## src/rtl/mac_array_seq.sv

```systemverilog
// Sequencer for an N_MACS-wide MAC row: clears the accumulators, streams operand
// reads and produces column-skewed accumulate enables, then pulses done.
module mac_array_seq #(
    parameter int N_MACS = 4,
    parameter int ADDR_W = 4,
    parameter int RD_LAT = 1
) (
    input  logic              clk,
    input  logic              rst,
    input  logic              start,
    input  logic              clear_all,
    input  logic [ADDR_W:0]   k_len,
    output logic              busy,
    output logic              done,
    output logic              rd_en,
    output logic [ADDR_W-1:0] rd_addr,
    output logic [N_MACS-1:0] mac_clear,
    output logic [N_MACS-1:0] mac_en
);

    typedef enum logic [2:0] {
        S_IDLE,
        S_CLEAR,
        S_FEED,
        S_DRAIN,
        S_DONE
    } state_t;

    // The skew line holds rd_en for RD_LAT cycles of read latency plus one stage per extra column.
    localparam int PIPE_LEN = RD_LAT + N_MACS - 1;
    localparam int DRAIN_W  = $clog2(PIPE_LEN + 1);
    localparam logic [ADDR_W:0]    K_MAX      = (ADDR_W + 1)'(2 ** ADDR_W);
    localparam logic [ADDR_W:0]    K_ONE      = (ADDR_W + 1)'(1);
    localparam logic [DRAIN_W-1:0] DRAIN_LAST = DRAIN_W'(PIPE_LEN - 1);

    state_t              state_reg, state_next;
    logic [ADDR_W:0]     k_len_reg;
    logic [ADDR_W:0]     run_cnt_reg;
    logic [DRAIN_W-1:0]  drain_cnt_reg;
    logic [PIPE_LEN-1:0] pipe_reg;

    logic                busy_reg, busy_next;
    logic                done_reg, done_next;
    logic                rd_en_reg, rd_en_next;
    logic [ADDR_W-1:0]   rd_addr_reg, rd_addr_next;
    logic                clear_reg, clear_next;

    always_ff @(posedge clk or negedge rst) begin
        if (!rst) begin
            state_reg <= S_IDLE;
        end else begin
            state_reg <= state_next;
        end
    end

    always_comb begin
        state_next = state_reg;
        case (state_reg)
            S_IDLE: begin
                if (start) begin
                    state_next = (k_len == '0) ? S_DONE : S_CLEAR;
                end
            end
            S_CLEAR: state_next = S_FEED;
            S_FEED: begin
                if (run_cnt_reg == k_len_reg - K_ONE) begin
                    state_next = S_DRAIN;
                end
            end
            S_DRAIN: begin
                if (drain_cnt_reg == DRAIN_LAST) begin
                    state_next = S_DONE;
                end
            end
            S_DONE:  state_next = S_IDLE;
            default: state_next = S_IDLE;
        endcase
    end

    // Decoded from the current state and registered, so every output lags its state by one edge.
    always_comb begin
        busy_next    = (state_reg == S_CLEAR) || (state_reg == S_FEED) || (state_reg == S_DRAIN);
        done_next    = (state_reg == S_DONE);
        rd_en_next   = (state_reg == S_FEED);
        rd_addr_next = (state_reg == S_FEED) ? run_cnt_reg[ADDR_W-1:0] : '0;
        clear_next   = (state_reg == S_CLEAR) ||
                       ((state_reg == S_IDLE) && clear_all && !start);
    end

    always_ff @(posedge clk or negedge rst) begin
        if (!rst) begin
            busy_reg    <= 1'b0;
            done_reg    <= 1'b0;
            rd_en_reg   <= 1'b0;
            rd_addr_reg <= '0;
            clear_reg   <= 1'b0;
        end else begin
            busy_reg    <= busy_next;
            done_reg    <= done_next;
            rd_en_reg   <= rd_en_next;
            rd_addr_reg <= rd_addr_next;
            clear_reg   <= clear_next;
        end
    end

    always_ff @(posedge clk or negedge rst) begin
        if (!rst) begin
            k_len_reg     <= '0;
            run_cnt_reg   <= '0;
            drain_cnt_reg <= '0;
        end else begin
            if ((state_reg == S_IDLE) && start) begin
                k_len_reg <= (k_len > K_MAX) ? K_MAX : k_len;
            end
            run_cnt_reg   <= (state_reg == S_FEED)  ? run_cnt_reg + K_ONE : '0;
            drain_cnt_reg <= (state_reg == S_DRAIN) ? drain_cnt_reg + DRAIN_W'(1) : '0;
        end
    end

    generate
        for (genvar gi = 0; gi < PIPE_LEN; gi++) begin : g_pipe
            always_ff @(posedge clk or negedge rst) begin
                if (!rst) begin
                    pipe_reg[gi] <= 1'b0;
                end else if (gi == 0) begin
                    pipe_reg[gi] <= rd_en_reg;
                end else begin
                    pipe_reg[gi] <= pipe_reg[(gi == 0) ? 0 : gi - 1];
                end
            end
        end

        for (genvar gi = 0; gi < N_MACS; gi++) begin : g_en
            assign mac_en[gi]    = pipe_reg[RD_LAT - 1 + gi];
            assign mac_clear[gi] = clear_reg;
        end
    endgenerate

    assign busy    = busy_reg;
    assign done    = done_reg;
    assign rd_en   = rd_en_reg;
    assign rd_addr = rd_addr_reg;

endmodule

```

## config.mk

```make
export PLATFORM = asap7
export DESIGN_NAME = mac_array_seq
export DESIGN_NICKNAME = d
export VERILOG_FILES = /design/src/rtl/mac_array_seq.sv
export SDC_FILE = /design/constraint.sdc
export NUM_CORES = 1
export LEC_CHECK = 0
export BUFFER_PORTS_ARGS = -buffer_cell BUFx2_ASAP7_75t_R
export CAP_MARGIN = 10
export CORE_MARGIN = 2
export CORE_UTILIZATION = 62
export CORNER = BC
export CTS_BUF_LIST = BUFx4_ASAP7_75t_R BUFx8_ASAP7_75t_R
export CTS_CLUSTER_DIAMETER = 20
export DETAILED_ROUTE_END_ITERATION = 7
export PLACE_DENSITY_LB_ADDON = 0.3
export SYNTH_ARGS = -nofsm -noshare
export SYNTH_HDL_FRONTEND = slang
export SYNTH_SLANG_ARGS = --single-unit
```

## constraint.sdc

```tcl
# times in ps, capacitances in fF
create_clock -name clk -period 470 [get_ports clk]
set_input_delay 23.5 -clock clk [delete_from_list [all_inputs] [get_ports clk]]
set_output_delay 23.5 -clock clk [all_outputs]
set_load 5 [all_outputs]
```

### Yosys cells after proc, flatten, opt, wreduce, memory -nomap -nowiden

Index checks and enable logic that the tools add are counted.

| cells by class | value |
|---|---|
| add/sub/neg operators | 3 |
| $lt $le $gt $ge | 1 |
| equality and inequality tests | 9 |
| mux-type cells | 9 |
| reduce and logical (&&, ||, !) cells | 10 |

Operator list:

| cell | number |
|---|---|
| $mux 3 | 5 |
| $pmux 3 s4 | 1 |
| $mux 5 | 2 |
| $eq 3x2->1 const B | 3 |
| $add 5x1->5 const B | 1 |
| $eq 5x5->1 | 1 |
| $gt 5x5->1 const B | 1 |
| $logic_not 5->1 | 1 |
| $sub 5x1->5 const B | 1 |
| $mux 4 | 1 |
| $ne 2x2->1 const B | 2 |
| $add 3x1->3 const B | 1 |
| $eq 3x1->1 const B | 1 |
| $eq 3x3->1 const B | 1 |
| $logic_and 1x1->1 | 3 |
| $logic_not 3->1 | 1 |
| $logic_or 1x1->1 | 3 |
| $reduce_and 3->1 | 1 |
| $ne 2x1->1 const B | 1 |
| $logic_not 1->1 | 1 |

| storage, ports and cells | value |
|---|---|
| bits in registers | 28 |
| output and inout port bits | 15 |

### Longest topological paths before layout

Gate-level depths: netlist of run 1.

| depth | value |
|---|---|
| word-level depth | 4 |
| mapped depth | 6 |

### Worst setup path after synthesis of run 1

Ideal clock, no wire load.

| path | value |
|---|---|
| kind | register to register |
| start point | register k_len_reg[1] |
| end point | register state_reg[0] |
| data arrival time | 154.9 ps |
| setup slack | 300.2 ps |
| cell stages (with the launch flop) | 6 |
| buffers on the path | 0 |
| cells stage by stage | DFFASRHQNx1 -> AND4x1 -> XNOR2x1 -> OA21x2 -> AO32x1 -> AO32x2 |

| between the ends | value |
|---|---|
| longest elaborated chain between the ends | 4 |

RTL lines:

| item | RTL line | source |
|---|---|---|
| from (decl) | 37 | `logic [ADDR_W:0] k_len_reg;` |
| from (signal assigned) | 113 | `k_len_reg <= (k_len > K_MAX) ? K_MAX : k_len;` |
| $sub 5x1->5 | 66 | `if (run_cnt_reg == k_len_reg - K_ONE) begin` |
| $eq 5x5->1 | 66 |  |
| $ne 2x1->1 (no source line) | -- |  |
| $reduce_and 3->1 (no source line) | -- |  |
| to (signal assigned) | 52 | `state_reg <= state_next;` |
| to (decl) | 36 | `state_t state_reg, state_next;` |

Every way passes these cells.
A chain may end at the register's enable or synchronous reset.

### Worst setup path after layout of run 1

| path | value |
|---|---|
| start point | register k_len_reg[0] |
| end point | register state_reg[0] |

The elaborated chain is that of the path after synthesis.

==> out/summary.log, run 1 <==
INFO  synthesis      netlist.area_leader.share=54.86%
INFO  sta            fin_setup_tns=0ps
INFO  routing        detail_route.drc_violations=0
INFO  die            die_w=9.586um
INFO  synthesis      synth_ff_type=DFFASRHQNx1_ASAP7_75t_R
INFO  synthesis      synthesis.yosys.warnings=1
INFO  placement      portBuffers=23
INFO  pwr            vdd_ir_drop_max=10.37mV
INFO  die            fp-row-count=20
INFO  clocking       source_to_sink_clock_delay_at_the_later_pin_of_the_worst_skew_pair=42ps
INFO  setup_path     setup.worst_path.class=flop to flop
INFO  routing        count_of_vias_placed_by_the_detailed_router=1,167
INFO  clocking       cts_max_path_buffers=2
INFO  synthesis      synth.avg_cell_area=0.1560um2
INFO  pwr            net-switching-power=0.1600mW
INFO  hold_path      min-delay-path-class=input port to flop
INFO  synthesis      synth.cell_area=19.35um2
INFO  grt            first_global_vias=1,122
INFO  finish         final_nets=183
INFO  grt            grt_util_overall=4.163%
INFO  synthesis      synth_async_sr_flop_share=100.0%
INFO  synthesis      seq_area_frac_synth=54.86%
INFO  pwr            power.density=16,580mW/mm2
INFO  outcome        violations_in_the_final_reports=hold timing
INFO  finish         finalNonFillerCells=213
INFO  clocking       cts.reportedPaths.clkPinSlew=26ps
INFO  pwr            p_int=0.2265mW
INFO  job            cap_viol_max_count=0
INFO  placement      hpwl=250.9um
INFO  setup_path     worst_ep_arrival_time=211ps
INFO  routing        dr.pass1.iters=3
INFO  routing        post_route_wl=305um
INFO  clocking       cts_setup_buffers=0
INFO  die            dieHeight=9.586um
INFO  synthesis      post_synth_main_area_contributors=DFFASRHQNx1_ASAP7_75t_R (55%), XOR2x2_ASAP7_75t_R (5.0%), OAI21x1_ASAP7_75t_R (4.8%), INVx1_ASAP7_75t_R (4.5%), AND2x2_ASAP7_75t_R (4.1%)
INFO  pwr            p_leak=10.02nW
INFO  die            starting_density_of_the_core=65.05%
INFO  finish         layout-drive-gt1-share=31.79%
INFO  die            ios=24
INFO  finish         ant_diodes=0
INFO  routing        drt.antenna.violating_nets=0
INFO  outcome        outcome=complete, but fails checks
INFO  setup_path     crit_path_end_kind=flop
INFO  placement      dp_cells=206
INFO  routing        routed_via_density=5.479
INFO  sta            rsz_0062_raised_after_global_routing=false
INFO  sta            hold_ws=-0.6076ps
INFO  pwr            p_sw_share=41.40%
INFO  sta            transition_time_of_the_tightest_slew_check_pin=88.36ps
INFO  die            floorplan.die_area=91.89um2
INFO  placement      routabilityCongestion=0.4990
INFO  pwr            pwr-share-comb=48.4%
INFO  pwr            share_seq_of_total_power=40.2%
INFO  setup_path     path_max_fanout=7
INFO  sta            min_period_over_period=38.18%
INFO  grt            grt-ovfl-total=0
INFO  sta            final-max-slew-violation-count=0
INFO  setup_path     critical_path_data_required_time=502ps
INFO  grt            grt_first_pass_wirelength=502um
INFO  synthesis      ys_seq_elements=28
INFO  synthesis      synth_most_common_cell=DFFASRHQNx1_ASAP7_75t_R
INFO  sta            slew_headroom=72.39%
INFO  routing        first_iter_violations=56
INFO  sta            hold_viol_final=1
INFO  finish         area_growth_syn_to_layout=20.50%
INFO  clocking       ctsResizeCount=0
INFO  clocking       cts-htree-levels=1
INFO  sta            fin_skew=4.050ps
INFO  synthesis      synth_area_leader_cell=DFFASRHQNx1_ASAP7_75t_R
INFO  synthesis      synthTopCellsByCount=DFFASRHQNx1_ASAP7_75t_R (28), INVx1_ASAP7_75t_R (20), AND2x2_ASAP7_75t_R (9), AND3x1_ASAP7_75t_R (9), OAI21x1_ASAP7_75t_R (8)
INFO  synthesis      synthesis.instances=124
INFO  synthesis      synth_cell_type_count=25
INFO  clocking       cts_tree=built
INFO  routing        post_drt_wl_per_cell=1.432um
INFO  clocking       cts-root-buf=BUFx4_ASAP7_75t_R
INFO  finish         layout_fillers=138
INFO  pwr            share_clk_of_total_power=11.4%
INFO  sta            max_freq=5.572GHz
INFO  sta            number_of_endpoints_failing_setup_at_the_final_stage=0
INFO  clocking       number_of_buffers_added_by_the_clock_tree_synthesis_step=3
INFO  sta            crit_path_time_final=179.5ps
INFO  grt            maximum_number_of_pins_on_one_net_before_global_route_repair=29
INFO  clocking       clock-sinks=28
INFO  setup_path     sort_of_element_at_the_start_of_the_critical_path=flop
INFO  die            core-area=29.74um2
[power groups by stage]
stage	registers, mW	logic (mW)	clock network, mW
floorplan	0.143	0.178	0
global placement	0.157	0.184	0
detailed placement	0.159	0.188	0
CTS	0.156	0.189	0.0441
global route	0.158	0.195	0.0464
finish	0.155	0.187	0.0439
[area by class of cell]
| class | count | area (um2) | area share (%) |
|---|---|---|---|
| Sequential cell | 28 | 10.61 | 45.53 |
| Clock buffer | 3 | 0.3062 | 1.313 |
| Inverter | 21 | 0.9331 | 4.003 |
| Timing Repair Buffer | 26 | 1.895 | 8.130 |
| Clock inverter | 1 | 0.07290 | 0.3127 |
| Multi-Input combinational cell | 66 | 7.100 | 30.46 |
| Tie cell | 28 | 1.225 | 5.253 |
| Tap cell | 40 | 1.166 | 5.003 |
[layout by cell type (no fill, tap or decap), types with 2 or more instances in the layout]
cell type / count
OR3x1_ASAP7_75t_R: 5
XNOR2x1_ASAP7_75t_R: 3
NOR2x1_ASAP7_75t_R: 6
XOR2x2_ASAP7_75t_R: 6
OA21x2_ASAP7_75t_R: 3
AND3x1_ASAP7_75t_R: 9
OR2x2_ASAP7_75t_R: 2
INVx1_ASAP7_75t_R: 20
AND2x2_ASAP7_75t_R: 9
BUFx2_ASAP7_75t_R: 26
BUFx4_ASAP7_75t_R: 3
DFFASRHQNx1_ASAP7_75t_R: 28
OAI21x1_ASAP7_75t_R: 8
NAND2x1_ASAP7_75t_R: 6
TIEHIx1_ASAP7_75t_R: 28
[logic make-up after synthesis]
logic type,Yosys count,synth area share (%)
and+or+nand+nor,39,17.94
buffers and inverters,29,8.214
DFF,28,54.86
AOI/OAI and AO/OA,17,10.25
xor gates and xnor gates,10,8.515
other,1,0.2261
[per-layer routing]
layer | wire [um] | global-route usage [%] | vias up
M6 | 0 | 0 | 0
M7 | 0 | 0 | -
M2 | 95 | 7.948 | 631
M1 | - | - | 447
M4 | 36 | 2.205 | 12
M5 | 11 | 1.094 | 0
M3 | 162 | 8.998 | 77
[metrics by stage]
step	hold WS, ps	util [%]	setup WS (ps)	instance area [um2]	total power [mW]
final	-0.6076	78.38	290.5	23.31	0.3866
after global routing	0.2802	78.38	288.5	23.31	0.3989
after global placement	32.67	76.37	296.9	22.72	0.3411
after detailed placement	33.34	76.37	294.0	22.72	0.3466
after floorplan	6.597	-	300.2	20.53	0.3213
after CTS	0.1463	78.14	292.0	23.24	0.3886
[repair_timing]
item                       CTS  global route
hold buffers                 2             1
setup endpoints to repair    0             0
hold endpoints to repair    30             1
[worst max-delay path, stage by stage, from the launching register on]
cell and delay (ps):
DFFASRHQNx1_ASAP7_75t_R 64, AND4x1_ASAP7_75t_R 32, XNOR2x1_ASAP7_75t_R 18, OA21x2_ASAP7_75t_R 16
AO32x1_ASAP7_75t_R 18, AO32x2_ASAP7_75t_R 20
[worst paths after layout]
path | from | depth (start not counted) | slack [ps] | to
worst max-delay path | k_len_reg[0]$_DFFE_PN0P_ | 5 | 291 | state_reg[0]$_DFFE_PN0P_
worst min-delay path | k_len[2] | 4 | -0.6 | k_len_reg[2]$_DFFE_PN0P_
worst max register to register | k_len_reg[0]$_DFFE_PN0P_ | 5 | 291 | state_reg[0]$_DFFE_PN0P_
worst min register to register | mac_en[1]$_DFF_PN0_ | 1 | 33 | mac_en[2]$_DFF_PN0_
max in group asynchronous | rst | 2 | 447 | k_len_reg[1]$_DFFE_PN0P_
min in group asynchronous | rst | 2 | 4 | state_reg[1]$_DFFE_PN0P_
(Power assumes the default switching activity.)
==> inputs of run 2 (changes only) <==
--- a/config.mk
+++ b/config.mk
@@ -8,7 +8,7 @@
 export BUFFER_PORTS_ARGS = -buffer_cell BUFx2_ASAP7_75t_R
 export CAP_MARGIN = 10
 export CORE_MARGIN = 2
-export CORE_UTILIZATION = 62
+export CORE_UTILIZATION = 52
 export CORNER = BC
 export CTS_BUF_LIST = BUFx4_ASAP7_75t_R BUFx8_ASAP7_75t_R
 export CTS_CLUSTER_DIAMETER = 20
==> constraint.sdc (replaced) <==
# times in ps, capacitances in fF
create_clock -name clk -period 145 [get_ports clk]
set_input_delay 7.25 -clock clk [delete_from_list [all_inputs] [get_ports clk]]
set_output_delay 7.25 -clock clk [all_outputs]
set_load 5 [all_outputs]
==> run 2 against run 1 <==
Net effect: sequential power rose to 2.9 times the previous value; routed wire length grew 16%; clock power rose to 3.3 times the previous value; sequential share of layout area decreased by 4.8 points; combinational power grew to 4.2 times the previous value; global-route usage increased by 0.19 points; design area up 12%; critical path depth unchanged; core utilization decreased by 1.7 points; the flow finishes with violations (hold timing, setup timing).
==> out/summary.log, run 2 (synthesis results as in run 1) <==
INFO  routing        routed_via_density=5.419
INFO  die            die_w=10.10um
INFO  clocking       cts-htree-levels=1
INFO  sta            hold_viol_final=9
INFO  routing        post_route_wl=354um
INFO  die            dieHeight=10.10um
INFO  setup_path     crit_path_end=state_reg[0]$_DFFE_PN0P_
INFO  finish         mostFrequentLayoutCell=BUFx2_ASAP7_75t_R
INFO  die            starting_density_of_the_core=56.93%
INFO  setup_path     critical_path.reg2reg.startpoint=k_len_reg[2]$_DFFE_PN0P_
INFO  sta            slew_headroom=71.78%
INFO  placement      dpl-instance-area=24.29um2
INFO  job            cap_viol_max_count=0
INFO  sta            fin_setup_tns=-24.88ps
INFO  setup_path     crit_path_end_kind=flop
INFO  sta            transition_time_of_the_tightest_slew_check_pin=90.30ps
INFO  die            core-area=33.99um2
INFO  placement      routabilityCongestion=0.5097
INFO  clocking       source_to_sink_clock_delay_at_the_later_pin_of_the_worst_skew_pair=42ps
INFO  placement      portBuffers=23
INFO  routing        count_of_vias_placed_by_the_detailed_router=1,333
INFO  sta            max_freq=5.934GHz
INFO  sta            final-max-slew-violation-count=0
INFO  pwr            power.density=53,130mW/mm2
INFO  setup_path     ff2ff_path_depth=5
INFO  clocking       clock-sinks=28
INFO  finish         layout.cells.most_common_list=BUFx2_ASAP7_75t_R (39), DFFASRHQNx1_ASAP7_75t_R (28), TIEHIx1_ASAP7_75t_R (28)
INFO  setup_path     setup.worst_path.start=k_len_reg[2]$_DFFE_PN0P_
INFO  pwr            total_power=1.385mW
INFO  clocking       cts_max_path_buffers=2
INFO  pwr            vdd_ir_drop_max=13.62mV
INFO  finish         final_nets=214
INFO  hold_path      min-delay-path-class=input port to async pin
INFO  routing        detail_route.drc_violations=0
INFO  sta            crit_path_time_final=168.5ps
INFO  finish         finalNonFillerCells=246
INFO  grt            first_global_vias=1,266
INFO  setup_path     cp_slowest_cell=DFFASRHQNx1_ASAP7_75t_R
INFO  routing        post_drt_wl_per_cell=1.439um
INFO  setup_path     critical_path_data_required_time=174ps
INFO  setup_path     crit-reg2reg-capture=state_reg[0]$_DFFE_PN0P_
INFO  die            ios=24
INFO  pwr            p_leak=12.84nW
INFO  sta            min_period_over_period=116.2%
INFO  grt            grt_util_overall=4.355%
INFO  sta            number_of_endpoints_failing_setup_at_the_final_stage=2
INFO  routing        dr.pass1.iters=3
INFO  outcome        outcome=complete, but fails checks
INFO  routing        wire_length_on_m2=123um
INFO  grt            maximum_number_of_pins_on_one_net_before_global_route_repair=29
INFO  finish         layout_fillers=177
INFO  grt            grt_first_pass_wirelength=578um
INFO  routing        wl_m4=39um
INFO  setup_path     critical_path.cell_chain=XOR2x2 -> AND3x1 -> OA21x2 -> AO32x1 -> AO32x2
INFO  finish         ant_diodes=0
INFO  setup_path     sort_of_element_at_the_start_of_the_critical_path=flop
INFO  setup_path     setup.worst_path.class=flop to flop
INFO  finish         layout-drive-gt1-share=42.65%
INFO  sta            hold_ws=-3.219ps
INFO  finish         layout.core_utilization=76.71%
INFO  sta            rsz_0062_raised_after_global_routing=true
INFO  finish         total_area_of_sequential_cells=10.61um2
INFO  placement      hpwl=263.2um
INFO  sta            postLayoutSetupSlackWorst=-23.51ps
INFO  placement      dp_slack=-23.21ps
INFO  routing        first_iter_violations=32
INFO  clocking       cts.reportedPaths.clkPinSlew=22ps
INFO  finish         multiInputGateArea=7.159um2
INFO  die            fp-row-count=21
INFO  sta            fin_skew=3.067ps
INFO  grt            grt-ovfl-total=0
INFO  clocking       number_of_buffers_added_by_the_clock_tree_synthesis_step=3
INFO  clocking       cts_tree=built
INFO  setup_path     cpPeakStageDelay=53ps
INFO  outcome        violations_in_the_final_reports=hold timing, setup timing
INFO  finish         final_area=26.07um2
INFO  clocking       cts-root-buf=BUFx4_ASAP7_75t_R
INFO  die            floorplan.die_area=102.0um2
INFO  setup_path     worst_ep_arrival_time=197ps
INFO  setup_path     path_max_fanout=4
INFO  routing        top_layer_used=M5
INFO  routing        drt.antenna.violating_nets=0
INFO  placement      dp_cells=224
INFO  routing        routed-wl-m3=184um
INFO  setup_path     r2r_setup_slack=-24ps
INFO  finish         area_growth_syn_to_layout=34.74%
## run 2: layout make-up
class,instances,area share (%)
Multi-Input combinational cell,66,27.46
Clock inverter,1,0.2796
Timing Repair Buffer,57,17.39
Inverter,21,3.579
Tap cell,42,4.698
Clock buffer,3,1.174
Sequential cell,28,40.72
Tie cell,28,4.698
## run 2: critical path, delay by kind of cell (launching register included)
family / cells / cell delay, ps
compound gates: 3 / 53
xor+xnor: 1 / 31
flops: 1 / 53
simple gates: 1 / 18
## run 2: routing by layer
layer | track usage, % | vias up
M2 | 8.954 | 724
M6 | 0 | 0
M4 | 1.850 | 10
M1 | - | 510
M5 | 1.034 | 0
M3 | 9.280 | 89
M7 | 0 | -
## run 2: repair_timing
item / 4_1_cts / 5_1_grt
resized for setup: 0 / 1
hold endpoints to repair: 35 / 0
setup buffers: 2 / 0
pin swaps: 4 / 3
endpoints found under the setup margin: 2 / 4
hold buffers: 16 / 0
## run 2: worst min path at each step
stage / start / end / slack (ps) / cells past startpoint
6_report: rst / drain_cnt_reg[2]$_DFF_PN0_ / -3 / 3
5_1_grt: rst / drain_cnt_reg[1]$_DFF_PN0_ / 2 / 3
4_1_cts: rst / drain_cnt_reg[1]$_DFF_PN0_ / 0.05 / 3
3_5_place_dp: rst / drain_cnt_reg[1]$_DFF_PN0_ / 24 / 1
3_3_place_gp: rst / drain_cnt_reg[0]$_DFF_PN0_ / 23 / 1
2_1_floorplan: rst / busy$_DFF_PN0_ / -10 / 0
## run 2: power breakdown
| group | total (mW) | internal [mW] | switching, mW |
|---|---|---|---|
| Clock | 0.144 | 0.0541 | 0.0897 |
| Sequential | 0.451 | 0.387 | 0.0645 |
| Combinational | 0.790 | 0.392 | 0.398 |
